===== config.mk =====
export PLATFORM = ihp-sg13g2
export DESIGN_NAME = pulse_stretcher
export DESIGN_NICKNAME = d
export VERILOG_FILES = /design/src/rtl/pulse_stretcher.sv
export SDC_FILE = /design/constraint.sdc
export NUM_CORES = 1
export LEC_CHECK = 0
export BUFFER_PORTS_ARGS = -buffer_cell sg13g2_buf_2
export CAP_MARGIN = 20
export CORE_MARGIN = 18
export CORE_UTILIZATION = 56
export CTS_CLUSTER_DIAMETER = 80
export CTS_CLUSTER_SIZE = 7
export DETAILED_ROUTE_END_ITERATION = 7
export GPL_ROUTABILITY_DRIVEN = 0
export GPL_TIMING_DRIVEN = 0
export PLACE_DENSITY = 0.86
export SETUP_SLACK_MARGIN = 0.1
export SLEW_MARGIN = 20
export SYNTH_ARGS = -nofsm -noshare
export SYNTH_HDL_FRONTEND = slang
export SYNTH_SLANG_ARGS = --single-unit

===== constraint.sdc =====
create_clock -name clk -period 1.8 [get_ports clk]
set_input_delay 0.36 -clock clk [delete_from_list [all_inputs] [get_ports clk]]
set_output_delay 0.36 -clock clk [all_outputs]
set_load 0.02 [all_outputs]

===== src/rtl/pulse_stretcher.sv =====
// pulse_stretcher: turns single-cycle triggers into fixed-width high levels,
// each followed by a guaranteed low gap. Triggers that arrive while a pulse
// is running are counted and replayed in order. If too many arrive, the extra
// ones are dropped and a sticky overflow flag is set.
//
// Optional feature: define PULSE_STRETCHER_RETRIGGER_EN so that a trigger
// during the high interval extends the current pulse instead of queueing.
//
// state | meaning
// ------+--------------------------------------------------------------
// IDLE  | no pulse in progress, nothing queued
// HIGH  | out=1, cnt counts down the remaining high cycles
// GAP   | out=0, cnt counts down the remaining low-gap cycles
module pulse_stretcher #(
   parameter int WIDTH_BITS = 8,
   parameter int QUEUE_BITS = 3
) (
   input  logic                  clk,
   input  logic                  reset,
   input  logic                  in,
   input  logic [WIDTH_BITS-1:0] width,
   input  logic [WIDTH_BITS-1:0] gap,
   output logic                  out,
   output logic                  busy,
   output logic [QUEUE_BITS-1:0] pending,
   output logic                  overflow
);

`ifdef PULSE_STRETCHER_RETRIGGER_EN
   localparam bit RETRIGGER_EN = 1'b1;
`else
   localparam bit RETRIGGER_EN = 1'b0;
`endif

   localparam logic [QUEUE_BITS-1:0] PEND_MAX = '1;

   typedef enum logic [1:0] {S_IDLE, S_HIGH, S_GAP} state_t;

   state_t                state;
   logic [WIDTH_BITS-1:0] cnt;
   logic [WIDTH_BITS-1:0] width_m1;
   logic [WIDTH_BITS-1:0] gap_m1;
   logic                  pend_full;

   // Zero-length settings are treated as one cycle.
   always_comb begin
      width_m1  = (width == '0) ? '0 : width - WIDTH_BITS'(1);
      gap_m1    = (gap == '0) ? '0 : gap - WIDTH_BITS'(1);
      pend_full = (pending == PEND_MAX);
   end

   // Sequencer: state, interval counter, pending queue and registered outputs.
   always_ff @(posedge clk) begin
      if (reset) begin
         state    <= S_IDLE;
         cnt      <= '0;
         out      <= 1'b0;
         busy     <= 1'b0;
         pending  <= '0;
         overflow <= 1'b0;
      end else begin
         case (state)
            S_IDLE: begin
               if (in) begin
                  state <= S_HIGH;
                  cnt   <= width_m1;
                  out   <= 1'b1;
                  busy  <= 1'b1;
               end
            end
            S_HIGH: begin
               if (in && RETRIGGER_EN) begin
                  cnt <= width_m1;
               end else begin
                  if (in) begin
                     if (!pend_full) pending <= pending + QUEUE_BITS'(1);
                     else            overflow <= 1'b1;
                  end
                  if (cnt == '0) begin
                     state <= S_GAP;
                     cnt   <= gap_m1;
                     out   <= 1'b0;
                  end else begin
                     cnt <= cnt - WIDTH_BITS'(1);
                  end
               end
            end
            S_GAP: begin
               if (cnt == '0) begin
                  if (pending != '0) begin
                     // A trigger on the dequeue cycle cancels the decrement.
                     state <= S_HIGH;
                     cnt   <= width_m1;
                     out   <= 1'b1;
                     if (!in) pending <= pending - QUEUE_BITS'(1);
                  end else if (in) begin
                     state <= S_HIGH;
                     cnt   <= width_m1;
                     out   <= 1'b1;
                  end else begin
                     state <= S_IDLE;
                     busy  <= 1'b0;
                  end
               end else begin
                  cnt <= cnt - WIDTH_BITS'(1);
                  if (in) begin
                     if (!pend_full) pending <= pending + QUEUE_BITS'(1);
                     else            overflow <= 1'b1;
                  end
               end
            end
            default: begin
               state <= S_IDLE;
               cnt   <= '0;
               out   <= 1'b0;
               busy  <= 1'b0;
            end
         endcase
      end
   end

endmodule


==> out/metrics.cfg, run 1 <==
[placement]
portBuffers=23
hpwl_mm=4.41
pre_cts_ws_ns=0.264

[global_routing]
grt_max_degree=9
antenna_found_initial=0
grt-ovfl-total=0
grt_pass1_wl_mm=9.24
grt_pass1_vias=1631
grt_use_total=0.0734

[route]
drt_first_pass_iters=4
drc=0
ant_nets=0
dr.first_iter.drc_count=181
vias_per_cell=6.33
postRouteWirelength_mm=5.54
routedWlPerCell_um=21.1
vias=1658

[clocking]
cts_buffers=5
ctsResizeCount=0
tritoncts=done
cts-root-buf=buf_4
cts.clk_slew.worst_paths_ns=0.04
cts_setup_buffers=0
clk_latency_ns=0.18
cts.sinks=16
clockBufferDepth=2
postCtsHoldBufs=0
cts_max_level=2

[sta]
finalCritPeriodShare=0.796
drv_fanout=0
final_max_slew_viol_count=0
max_slew_margin=0.837
tightest_slew_ns=0.410
whs_ns=0.282
fin_crit_ns=1.43
tns_ns=0
skew_ns=0.00282
hold_viol=0
setup_viol=0
worst_slack_ns=0.368
fmax_mhz=698
grt_setup_unrepaired=no

[synth]
synth_cell_types=33
ys.flop_type=dfrbpq_1
syn_inst=213
ys_ff_latch=16
synth_warnings=1
yosys.area.top_type=dfrbpq_1
synth_top_area_share=0.280
yosysMostFrequentCell=a21oi_1
yosys-top-cells-count=24 x a21oi_1, 18 x o21ai_1, 16 x dfrbpq_1
yosysSeqAreaShare=0.280
syn_area_mm2=0.00280
synthTopCellsByArea=dfrbpq_1 28%, a21oi_1 7.8%, o21ai_1 5.8%
syn_area_per_cell_um2=13.2

[final_layout]
drive_gt1_frac=0.141
nets=283
syn2layout_area_growth_pct=15.5
diodes=0

[die]
num_rows=18
pin_count=25
dieWidth_um=107
coreArea_mm2=0.00477
die_h_um=107
dieArea_mm2=0.0114
taps=0
start_util=0.588

[power_and_ir_drop]
power.share.clock=0.103
p_int_mw=1.12
power_density_mw_per_mm2=533
pwr-share-seq=0.428
p_switching_mw=0.609
swShare=0.352
p_comb_frac=0.468
leakage_nw=103
vdd_drop_max_uv=5770

[critical_path]
cp_max_fo=8
cp_top_family=simple AND/OR/NAND/NOR gates
r2r_end=pending[1]$_SDFFE_PP0P_
crit_type=reg2reg
crit_chain=nor4_2 -> and4_1 -> buf_8 -> mux2_1 -> a221oi_1 -> nor3_1
r2r_slack_ns=0.37
critical_path.slowest_cell=nor4_2
max_stage_delay_ns=0.34
worst-endpoint-arrival_ns=1.49
crit_required_ns=1.86
reg2reg_from=cnt[4]$_SDFF_PP0_
cp-start-kind=flop
rr_worst_depth=6
cp.buffers_inverters=1
endpoint_kind=flop

[min_path]
min_path_type=reg2reg
holdCritStartpoint=overflow$_SDFFE_PP0P_
hold_depth=2
hold_end=overflow$_SDFFE_PP0P_

[outcome]
status=completed

[job]
maxCapViolations=0

==> worst max-delay path by stage <==
stage	from	cells after the start	slack (ns)	to
floorplan	width[0]	6	0.51	cnt[6]$_SDFF_PP0_
global placement	width[4]	6	0.29	cnt[0]$_SDFF_PP0_
detailed placement	width[4]	6	0.26	cnt[1]$_SDFF_PP0_
CTS	cnt[4]$_SDFF_PP0_	6	0.37	pending[1]$_SDFFE_PP0P_
global route	cnt[4]$_SDFF_PP0_	6	0.27	pending[1]$_SDFFE_PP0P_
finish	cnt[4]$_SDFF_PP0_	6	0.37	pending[1]$_SDFFE_PP0P_
==> metrics by stage <==
| step | cells | cell area [um^2] | power (mW) | util |
|---|---|---|---|---|
| after floorplan | 228 | 2910 | 1.35 | - |
| final | 262 | 3240 | 1.73 | 0.679 |
| after detailed placement | 257 | 3160 | 1.55 | 0.664 |
| after global placement | 251 | 3120 | 1.52 | 0.654 |
| after global routing | 262 | 3240 | 1.86 | 0.679 |
| after CTS | 262 | 3240 | 1.73 | 0.679 |
==> worst min-delay path, delay by kind of cell (launching register included) <==
kind	cells	cell delay, ns
simple gates	1	0.03
flops	1	0.18
compound gates	1	0.04
==> logic make-up after synthesis <==
kind of cell / after synthesis / synth area share
DFF: 16 / 0.280
and+or+nand+nor: 101 / 0.359
buffers and inverters: 21 / 0.0608
muxes: 4 / 0.0259
xor gates and xnor gates: 9 / 0.0466
AOI/OAI and AO/OA: 61 / 0.226
other: 1 / 0.00259
==> metal layers <==
| layer | global-route usage | vias to the layer above | wire [um] |
|---|---|---|---|
| Metal1 | - | 872 | - |
| Metal2 | 0.189 | 729 | 2720 |
| Metal3 | 0.113 | 57 | 2450 |
| Metal4 | 0.00130 | 0 | 361 |
| Metal5 | 0 | - | 0 |
==> layout by cell type, fill, tap and decap left out <==
| cell type | n |
|---|---|
| xnor2_1 | 5 |
| nand2b_1 | 12 |
| nor4_1 | 6 |
| a21o_1 | 5 |
| or4_2 | 2 |
| a21oi_1 | 24 |
| buf_1 | 15 |
| tiehi | 16 |
| buf_2 | 24 |
| and4_1 | 1 |
| and3_1 | 4 |
| nand3b_1 | 1 |
| a22oi_1 | 4 |
| nor3_2 | 1 |
| and2_1 | 6 |
| nor2_1 | 8 |
| nand4_1 | 2 |
| nor3_1 | 14 |
| nor4_2 | 2 |
| or2_1 | 6 |
| xor2_1 | 4 |
| dfrbpq_1 | 16 |
| o21ai_1 | 18 |
| a221oi_1 | 10 |
| buf_8 | 2 |
| or4_1 | 4 |
| nand3_1 | 10 |
| inv_1 | 9 |
| mux2_1 | 4 |
| nor2b_1 | 9 |
| or2_2 | 1 |
| nand2_1 | 9 |
| buf_4 | 5 |
| or3_1 | 3 |
==> power by group through the flow <==
stage | sequential (mW) | clock, mW | combinational, mW
2_1_floorplan | 0.736 | 0 | 0.614
3_3_place_gp | 0.739 | 0 | 0.783
3_5_place_dp | 0.744 | 0 | 0.802
4_1_cts | 0.739 | 0.186 | 0.805
5_1_grt | 0.755 | 0.201 | 0.905
6_report | 0.740 | 0.178 | 0.809
==> sequential cells by signal (all words and copies together) (netlist names) <==
name	cells
cnt	8
busy	1
overflow	1
state	2
pending	3
out	1
==> cell type report <==
| type | instances | area (um^2) |
|---|---|---|
| Timing Repair Buffer | 29 | 252 |
| Clock buffer | 5 | 72.6 |
| Buffer | 12 | 122 |
| Inverter | 9 | 49.0 |
| Tie cell | 16 | 116 |
| Sequential cell | 16 | 784 |
| Multi-Input combinational cell | 175 | 1840 |
| Fill cell | 285 | 1530 |
(Power assumes the default switching activity.)
==> inputs of run 2 (changes only) <==
Clock period 1.8 ns to 1.4 ns, I/O delays scaled along.
==> run 2 against run 1 <==
Net effect: non-clock buffer count rose by 9; worst setup slack lost 0.22 ns; global-route usage is 0.23 points higher; final area grew 4.2%; largest power group unchanged.
==> out/metrics.cfg, run 2 (synthesis results as in run 1) <==
[outcome]
status=completed

[die]
die_h_um=107  ; unchanged
dieArea_mm2=0.0114  ; unchanged
start_util=0.588  ; unchanged
dieWidth_um=107  ; unchanged
taps=0  ; unchanged
coreArea_mm2=0.00477  ; unchanged
num_rows=18  ; unchanged
pin_count=25  ; unchanged

[global_routing]
grt_use_total=0.0757  ; +0.00235
grt_max_degree=9  ; unchanged
antenna_found_initial=0  ; unchanged
grt_pass1_wl_mm=9.58  ; +3.6%
grt_pass1_vias=1690  ; +3.6%
grt-ovfl-total=0  ; unchanged

[clocking]
cts.clk_slew.worst_paths_ns=0.03  ; about the same
clk_latency_ns=0.18  ; about the same
clockBufferDepth=2  ; unchanged
cts_max_level=2  ; unchanged
cts-root-buf=buf_4
tritoncts=done
cts.sinks=16  ; unchanged
cts_buffers=5  ; unchanged

[power_and_ir_drop]
pwr-share-seq=0.401  ; -0.027
leakage_nw=97.9  ; -5.4%
p_int_mw=1.54  ; +38%
swShare=0.358  ; +0.00519
p_switching_mw=0.857  ; +41%
power.share.clock=0.096  ; -0.007
power_density_mw_per_mm2=711  ; +33%
p_comb_frac=0.503  ; +0.035
vdd_drop_max_uv=7640  ; +32%
power.total_mw=2.40  ; +39%

[sta]
drv_fanout=0  ; unchanged
fin_crit_ns=1.25
tightest_slew_ns=0.269  ; -0.141 ns
fmax_mhz=800
whs_ns=0.282  ; -0.000124 ns
grt_setup_unrepaired=yes
setup_viol=0  ; unchanged
final_max_slew_viol_count=0  ; unchanged
hold_viol=0  ; unchanged
skew_ns=0.00208  ; -0.000738 ns
finalCritPeriodShare=0.893
max_slew_margin=0.893  ; +0.0561

[route]
metal3_length_mm=2.55  ; +4.0%
routedWlPerCell_um=21.6  ; +2.0%
drt_first_pass_iters=4  ; unchanged
postRouteWirelength_mm=5.84  ; +5.5%
vias_per_cell=6.38  ; +0.88%
wl_metal2_mm=2.95  ; +8.3%
dr_wl_metal4_um=338  ; -6.4%
dr.first_iter.drc_count=183  ; +1.1%
drc=0  ; unchanged
vias=1730  ; +4.3%
ant_nets=0  ; unchanged

[placement]
portBuffers=23  ; unchanged
hpwl_mm=4.41  ; unchanged
placed_area_mm2=0.00316  ; unchanged
dp_cells=257  ; unchanged

[final_layout]
drive_gt1_frac=0.203  ; +0.0617
fillers=274  ; -3.9%
biggestRegsByFlops=cnt x8, pending x3, state x2
stdcell_area_mm2=0.00337  ; +4.2%
regMostFlops=cnt
diodes=0  ; unchanged
final_common_cell=buf_2
largest_reg_flops=8  ; unchanged
nets=292  ; +3.2%
final_cells=271  ; +3.4%
syn2layout_area_growth_pct=20.3
mostFrequentLayoutCells=29 x buf_2, 21 x a21oi_1, 18 x buf_1, 18 x o21ai_1, 16 x tiehi

[job]
maxCapViolations=0  ; unchanged

[critical_path]
worst-endpoint-arrival_ns=1.31  ; -0.18 ns
crit_type=in2reg
endpoint_kind=flop
crit_required_ns=1.46  ; -0.40 ns
cp_max_fo=7  ; -1
cp-start-kind=input port

[min_path]
min_path_type=reg2reg

run 2: changes by cell type in the layout (fill, tap and decap cells not counted), moves of 3 or more:
cell / previous run / this run
a21oi_1: 24 / 21
buf_1: 15 / 18
buf_2: 24 / 29
a21oi_2: 0 / 3
dfrbpq_2: 0 / 3
dfrbpq_1: 16 / 13
run 2: final timing paths:
kind / from / end / slack [ns] / cells past startpoint
min: overflow$_SDFFE_PP0P_ / overflow$_SDFFE_PP0P_ / 0.28 / 2
max: width[0] / cnt[6]$_SDFF_PP0_ / 0.15 / 7
min reg2reg: overflow$_SDFFE_PP0P_ / overflow$_SDFFE_PP0P_ / 0.28 / 2
max reg2reg: pending[1]$_SDFFE_PP0P_ / pending[2]$_SDFFE_PP0P_ / 0.17 / 8
run 2: per-layer routing:
| layer | up-vias | track usage | share of wire |
|---|---|---|---|
| Metal1 | 897 | - | - |
| Metal2 | 770 | 0.194 | 0.50 |
| Metal3 | 63 | 0.116 | 0.44 |
| Metal4 | 0 | 0.00260 | 0.058 |
| Metal5 | - | 0 | 0 |
run 2: power by group through the flow:
stage	clock network [mW]	logic [mW]	registers, mW
3_3_place_gp	0	1.01	0.950
6_report	0.229	1.21	0.962
4_1_cts	0.240	1.11	0.952
2_1_floorplan	0	0.790	0.946
5_1_grt	0.259	1.33	0.981
3_5_place_dp	0	1.03	0.957
run 2: through the flow:
step                      setup TNS [ns]   util  worst slack [ns]
after floorplan                        0      -             0.134
after global placement            -0.152  0.654           -0.0335
after detailed placement          -0.284  0.664           -0.0559
after CTS                              0  0.693             0.144
after global routing                   0  0.707            0.0773
final                                  0  0.707             0.150
run 2: timing repair:
item / in CTS / in global routing
gates resized for setup: 2 / 15
hold buffers: 0 / 0
setup endpoints to repair: 7 / 10
pin swaps: 3 / 8
setup buffers: 7 / 2
run 2: worst max-delay path, cell delays in order:
cell      delay, ns
buf_2          0.09
or4_1          0.22
buf_1          0.13
nor3_1         0.17
mux2_1         0.22
a221oi_1       0.14
o21ai_1        0.06
run 2: final cells by class:
| class | instances | area (um^2) | area share |
|---|---|---|---|
| tie | 16 | 116 | 0.0344 |
| buffer | 12 | 127 | 0.0377 |
| clock buffer | 5 | 72.6 | 0.0215 |
| timing repair buffer | 38 | 328 | 0.0974 |
| sequential | 16 | 789 | 0.234 |
| inverter | 9 | 49.0 | 0.0145 |
| multi-input combinational | 175 | 1890 | 0.561 |
==> inputs of run 3 (changes only) <==
--- a/config.mk
+++ b/config.mk
@@ -6,8 +6,9 @@
 export NUM_CORES = 1
 export LEC_CHECK = 0
+export ABC_AREA = 1
 export BUFFER_PORTS_ARGS = -buffer_cell sg13g2_buf_2
 export CAP_MARGIN = 20
 export CORE_MARGIN = 18
-export CORE_UTILIZATION = 56
+export CORE_UTILIZATION = 35
 export CTS_CLUSTER_DIAMETER = 80
 export CTS_CLUSTER_SIZE = 7
@@ -15,5 +16,5 @@
 export GPL_ROUTABILITY_DRIVEN = 0
 export GPL_TIMING_DRIVEN = 0
-export PLACE_DENSITY = 0.86
+export PLACE_DENSITY = 0.61
 export SETUP_SLACK_MARGIN = 0.1
 export SLEW_MARGIN = 20
==> constraint.sdc (replaced) <==
create_clock -name clk -period 1.4 [get_ports clk]
set_input_delay 0.28 -clock clk [delete_from_list [all_inputs] [get_ports clk]]
set_output_delay 0.28 -clock clk [all_outputs]
set_load 0.005 [all_outputs]
==> run 3 against run 2 <==
Net effect: synthesized cell count grew 14%; worst hold slack lost 0.033 ns; clock power grew 5%.
==> out/metrics.cfg, run 3 <==
[sta]
fmax_mhz=784  ; -2.0%
grt_setup_unrepaired=yes
fin_crit_ns=1.28  ; +0.0253 ns
drv_fanout=0  ; unchanged
skew_ns=0.00553  ; +0.00345 ns
hold_viol=0  ; unchanged
tightest_slew_ns=0.190  ; -0.0790 ns
finalCritPeriodShare=0.911  ; +0.0181
max_slew_margin=0.924  ; +0.0315
whs_ns=0.250  ; -0.0326 ns
final_max_slew_viol_count=0  ; unchanged
setup_viol=0  ; unchanged

[synth]
yosys-top-cells-count=61 x nand2_1, 35 x inv_1, 31 x nor2_1
synthTopCellsByArea=dfrbpq_1 30%, nand2_1 17%, nand3_1 9.0%
syn_inst=242  ; +14%
yosysMostFrequentCell=nand2_1
synth_warnings=1  ; unchanged
ys.flop_type=dfrbpq_1
syn_area_mm2=0.00262  ; -6.5%
yosysSeqAreaShare=0.299  ; +0.0193
synth_cell_types=22  ; -33%
ys_ff_latch=16  ; unchanged
synth_top_area_share=0.299  ; +0.0193
yosys.area.top_type=dfrbpq_1
syn_area_per_cell_um2=10.8  ; -18%

[power_and_ir_drop]
swShare=0.395  ; +0.0369
power.total_mw=2.57  ; +7.3%
power.share.clock=0.094  ; -0.002
leakage_nw=243  ; +150%
p_int_mw=1.56  ; +1.1%
pwr-share-seq=0.376  ; -0.025
p_switching_mw=1.01  ; +18%
power_density_mw_per_mm2=750  ; +5.5%
vdd_drop_max_uv=7120  ; -6.8%
p_comb_frac=0.530  ; +0.027

[critical_path]
reg2reg_from=cnt[0]$_SDFF_PP0_
r2r_end=cnt[5]$_SDFF_PP0_
cp.buffers_inverters=4  ; +2
cp_max_fo=6  ; -1
cp_top_family=simple AND/OR/NAND/NOR gates
cp.depth=13  ; +6
endpoint_kind=flop
r2r_slack_ns=0.16  ; about the same
max_stage_delay_ns=0.15  ; -0.07 ns
crit_required_ns=1.48  ; +0.02 ns
crit_type=in2reg
cp_common_cell=nand3_1
cp-start-kind=input port
crit_chain=buf_16 -> nor2_2 -> nand3_1 -> nor3_2 -> nand3_1 -> buf_2 -> buf_8 -> buf_8 -> nand3_1 -> nand2_1 -> nand2_1 -> nor2b_2 -> nor2b_1
worst-endpoint-arrival_ns=1.35  ; +0.04 ns
rr_worst_depth=9  ; +1
critical_path.slowest_cell=nand3_1

[final_layout]
final_common_cell=nand2_1
final_cells=317  ; +17%
syn2layout_area_growth_pct=30.8
regMostFlops=cnt
nets=338  ; +16%
final_core_util=0.480  ; -0.227
drive_gt1_frac=0.202  ; -0.00106
diodes=0  ; unchanged
mostFrequentLayoutCells=58 x nand2_1, 32 x inv_1, 27 x buf_1, 26 x nor2_1, 26 x nand3_1
largest_reg_flops=8  ; unchanged
biggestRegsByFlops=cnt x8, pending x3, state x2
stdcell_area_mm2=0.00343  ; +1.7%

[die]
dieWidth_um=123  ; +15%
coreArea_mm2=0.00715  ; +50%
num_rows=22  ; +4
dieArea_mm2=0.0150  ; +32%
taps=0  ; unchanged
pin_count=25  ; unchanged
die_h_um=123  ; +15%
start_util=0.367  ; -0.221

[placement]
dp_cells=284  ; +11%
placed_area_mm2=0.00297  ; -6.0%
hpwl_mm=4.25  ; -3.7%
portBuffers=24  ; +4.3%

[outcome]
status=completed

[min_path]
min_path_type=in2reg
hold_end=busy$_SDFFE_PP0P_
holdCritStartpoint=reset
hold_depth=2  ; unchanged

[job]
maxCapViolations=0  ; unchanged

[global_routing]
grt_max_degree=9  ; unchanged
grt_use_total=0.0494  ; -0.0263
grt_pass1_vias=1620  ; -4.1%
grt-ovfl-total=0  ; unchanged
antenna_found_initial=0  ; unchanged
grt_pass1_wl_mm=8.73  ; -8.8%

[route]
vias=1684  ; -2.7%
metal3_length_mm=2.50  ; -1.9%
ant_nets=0  ; unchanged
routedWlPerCell_um=18.2  ; -16%
postRouteWirelength_mm=5.77  ; -1.2%
wl_metal2_mm=3.09  ; +4.6%
drc=0  ; unchanged
dr.first_iter.drc_count=79  ; -57%
drt_first_pass_iters=4  ; unchanged
dr_wl_metal4_um=164  ; -51%
vias_per_cell=5.31  ; -17%

[clocking]
cts_buffers=5  ; unchanged
clockBufferDepth=2  ; unchanged
cts_max_level=2  ; unchanged
cts.sinks=16  ; unchanged
cts.clk_slew.worst_paths_ns=0.04  ; about the same
clk_latency_ns=0.18  ; about the same
tritoncts=done
postCtsHoldBufs=0  ; unchanged
cts-root-buf=buf_4

-- run 3: cell type report --
| cell class | instances | area [um^2] |
|---|---|---|
| plain buffers | 3 | 23.6 |
| clock buffers | 5 | 72.6 |
| fillers | 469 | 3720 |
| inverters | 35 | 196 |
| multi-input cells | 187 | 1680 |
| flip-flops and latches | 16 | 789 |
| tie cells | 16 | 116 |
| repair buffers | 55 | 553 |
-- run 3: cell families after synthesis --
group                  Yosys count  share of synthesized area
AND/OR/NAND/NOR                143                      0.446
buffers and inverters           38                     0.0817
AO/OA/AOI/OAI                   36                      0.126
flip-flops                      16                      0.299
XOR/XNOR                         8                     0.0443
other                            1                    0.00277
-- run 3: through the flow --
step | setup TNS (ns) | setup WS (ns)
after floorplan | 0 | 0.0913
after global placement | -1.70 | -0.177
after detailed placement | -2.29 | -0.276
after CTS | 0 | 0.100
after global routing | 0 | 0.0362
final | 0 | 0.125
-- run 3: worst max path at each step --
stage	from	endpoint	slack [ns]
6_report	width[1]	cnt[5]$_SDFF_PP0_	0.12
5_1_grt	width[1]	cnt[2]$_SDFF_PP0_	0.04
4_1_cts	cnt[0]$_SDFF_PP0_	cnt[3]$_SDFF_PP0_	0.10
3_5_place_dp	width[0]	cnt[1]$_SDFF_PP0_	-0.28
3_3_place_gp	gap[1]	cnt[3]$_SDFF_PP0_	-0.18
2_1_floorplan	width[0]	cnt[2]$_SDFF_PP0_	0.09
-- run 3: worst reg2reg max path, stage by stage (launching register included) --
cell      delay, ns
dfrbpq_2       0.19
nor2_2         0.08
nand4_1        0.15
nor3_2         0.15
nand3_1        0.16
nand2_2        0.12
buf_2          0.11
nand2_1        0.05
nor2b_2        0.08
nor2b_1        0.04
-- run 3: power by group through the flow --
| stage | logic (mW) | registers, mW | clock network (mW) |
|---|---|---|---|
| 2_1_floorplan | 0.801 | 0.946 | 0 |
| 3_3_place_gp | 1.05 | 0.967 | 0 |
| 3_5_place_dp | 1.06 | 0.968 | 0 |
| 4_1_cts | 1.16 | 0.961 | 0.249 |
| 5_1_grt | 1.52 | 0.985 | 0.263 |
| 6_report | 1.36 | 0.968 | 0.241 |
-- run 3: per-layer routing --
metal   global-route usage  share of wire  vias to the layer above
Metal1                   -              -                      921
Metal2               0.120           0.53                      728
Metal3              0.0818           0.43                       32
Metal4                   0          0.028                        3
Metal5                   0         0.0024                        -
-- run 3: repair_timing --
action,in CTS,in global routing
gates resized for setup,4,24
gates cloned,0,0
setup endpoints to repair,16,15
setup buffers,12,16
pin swaps,10,16
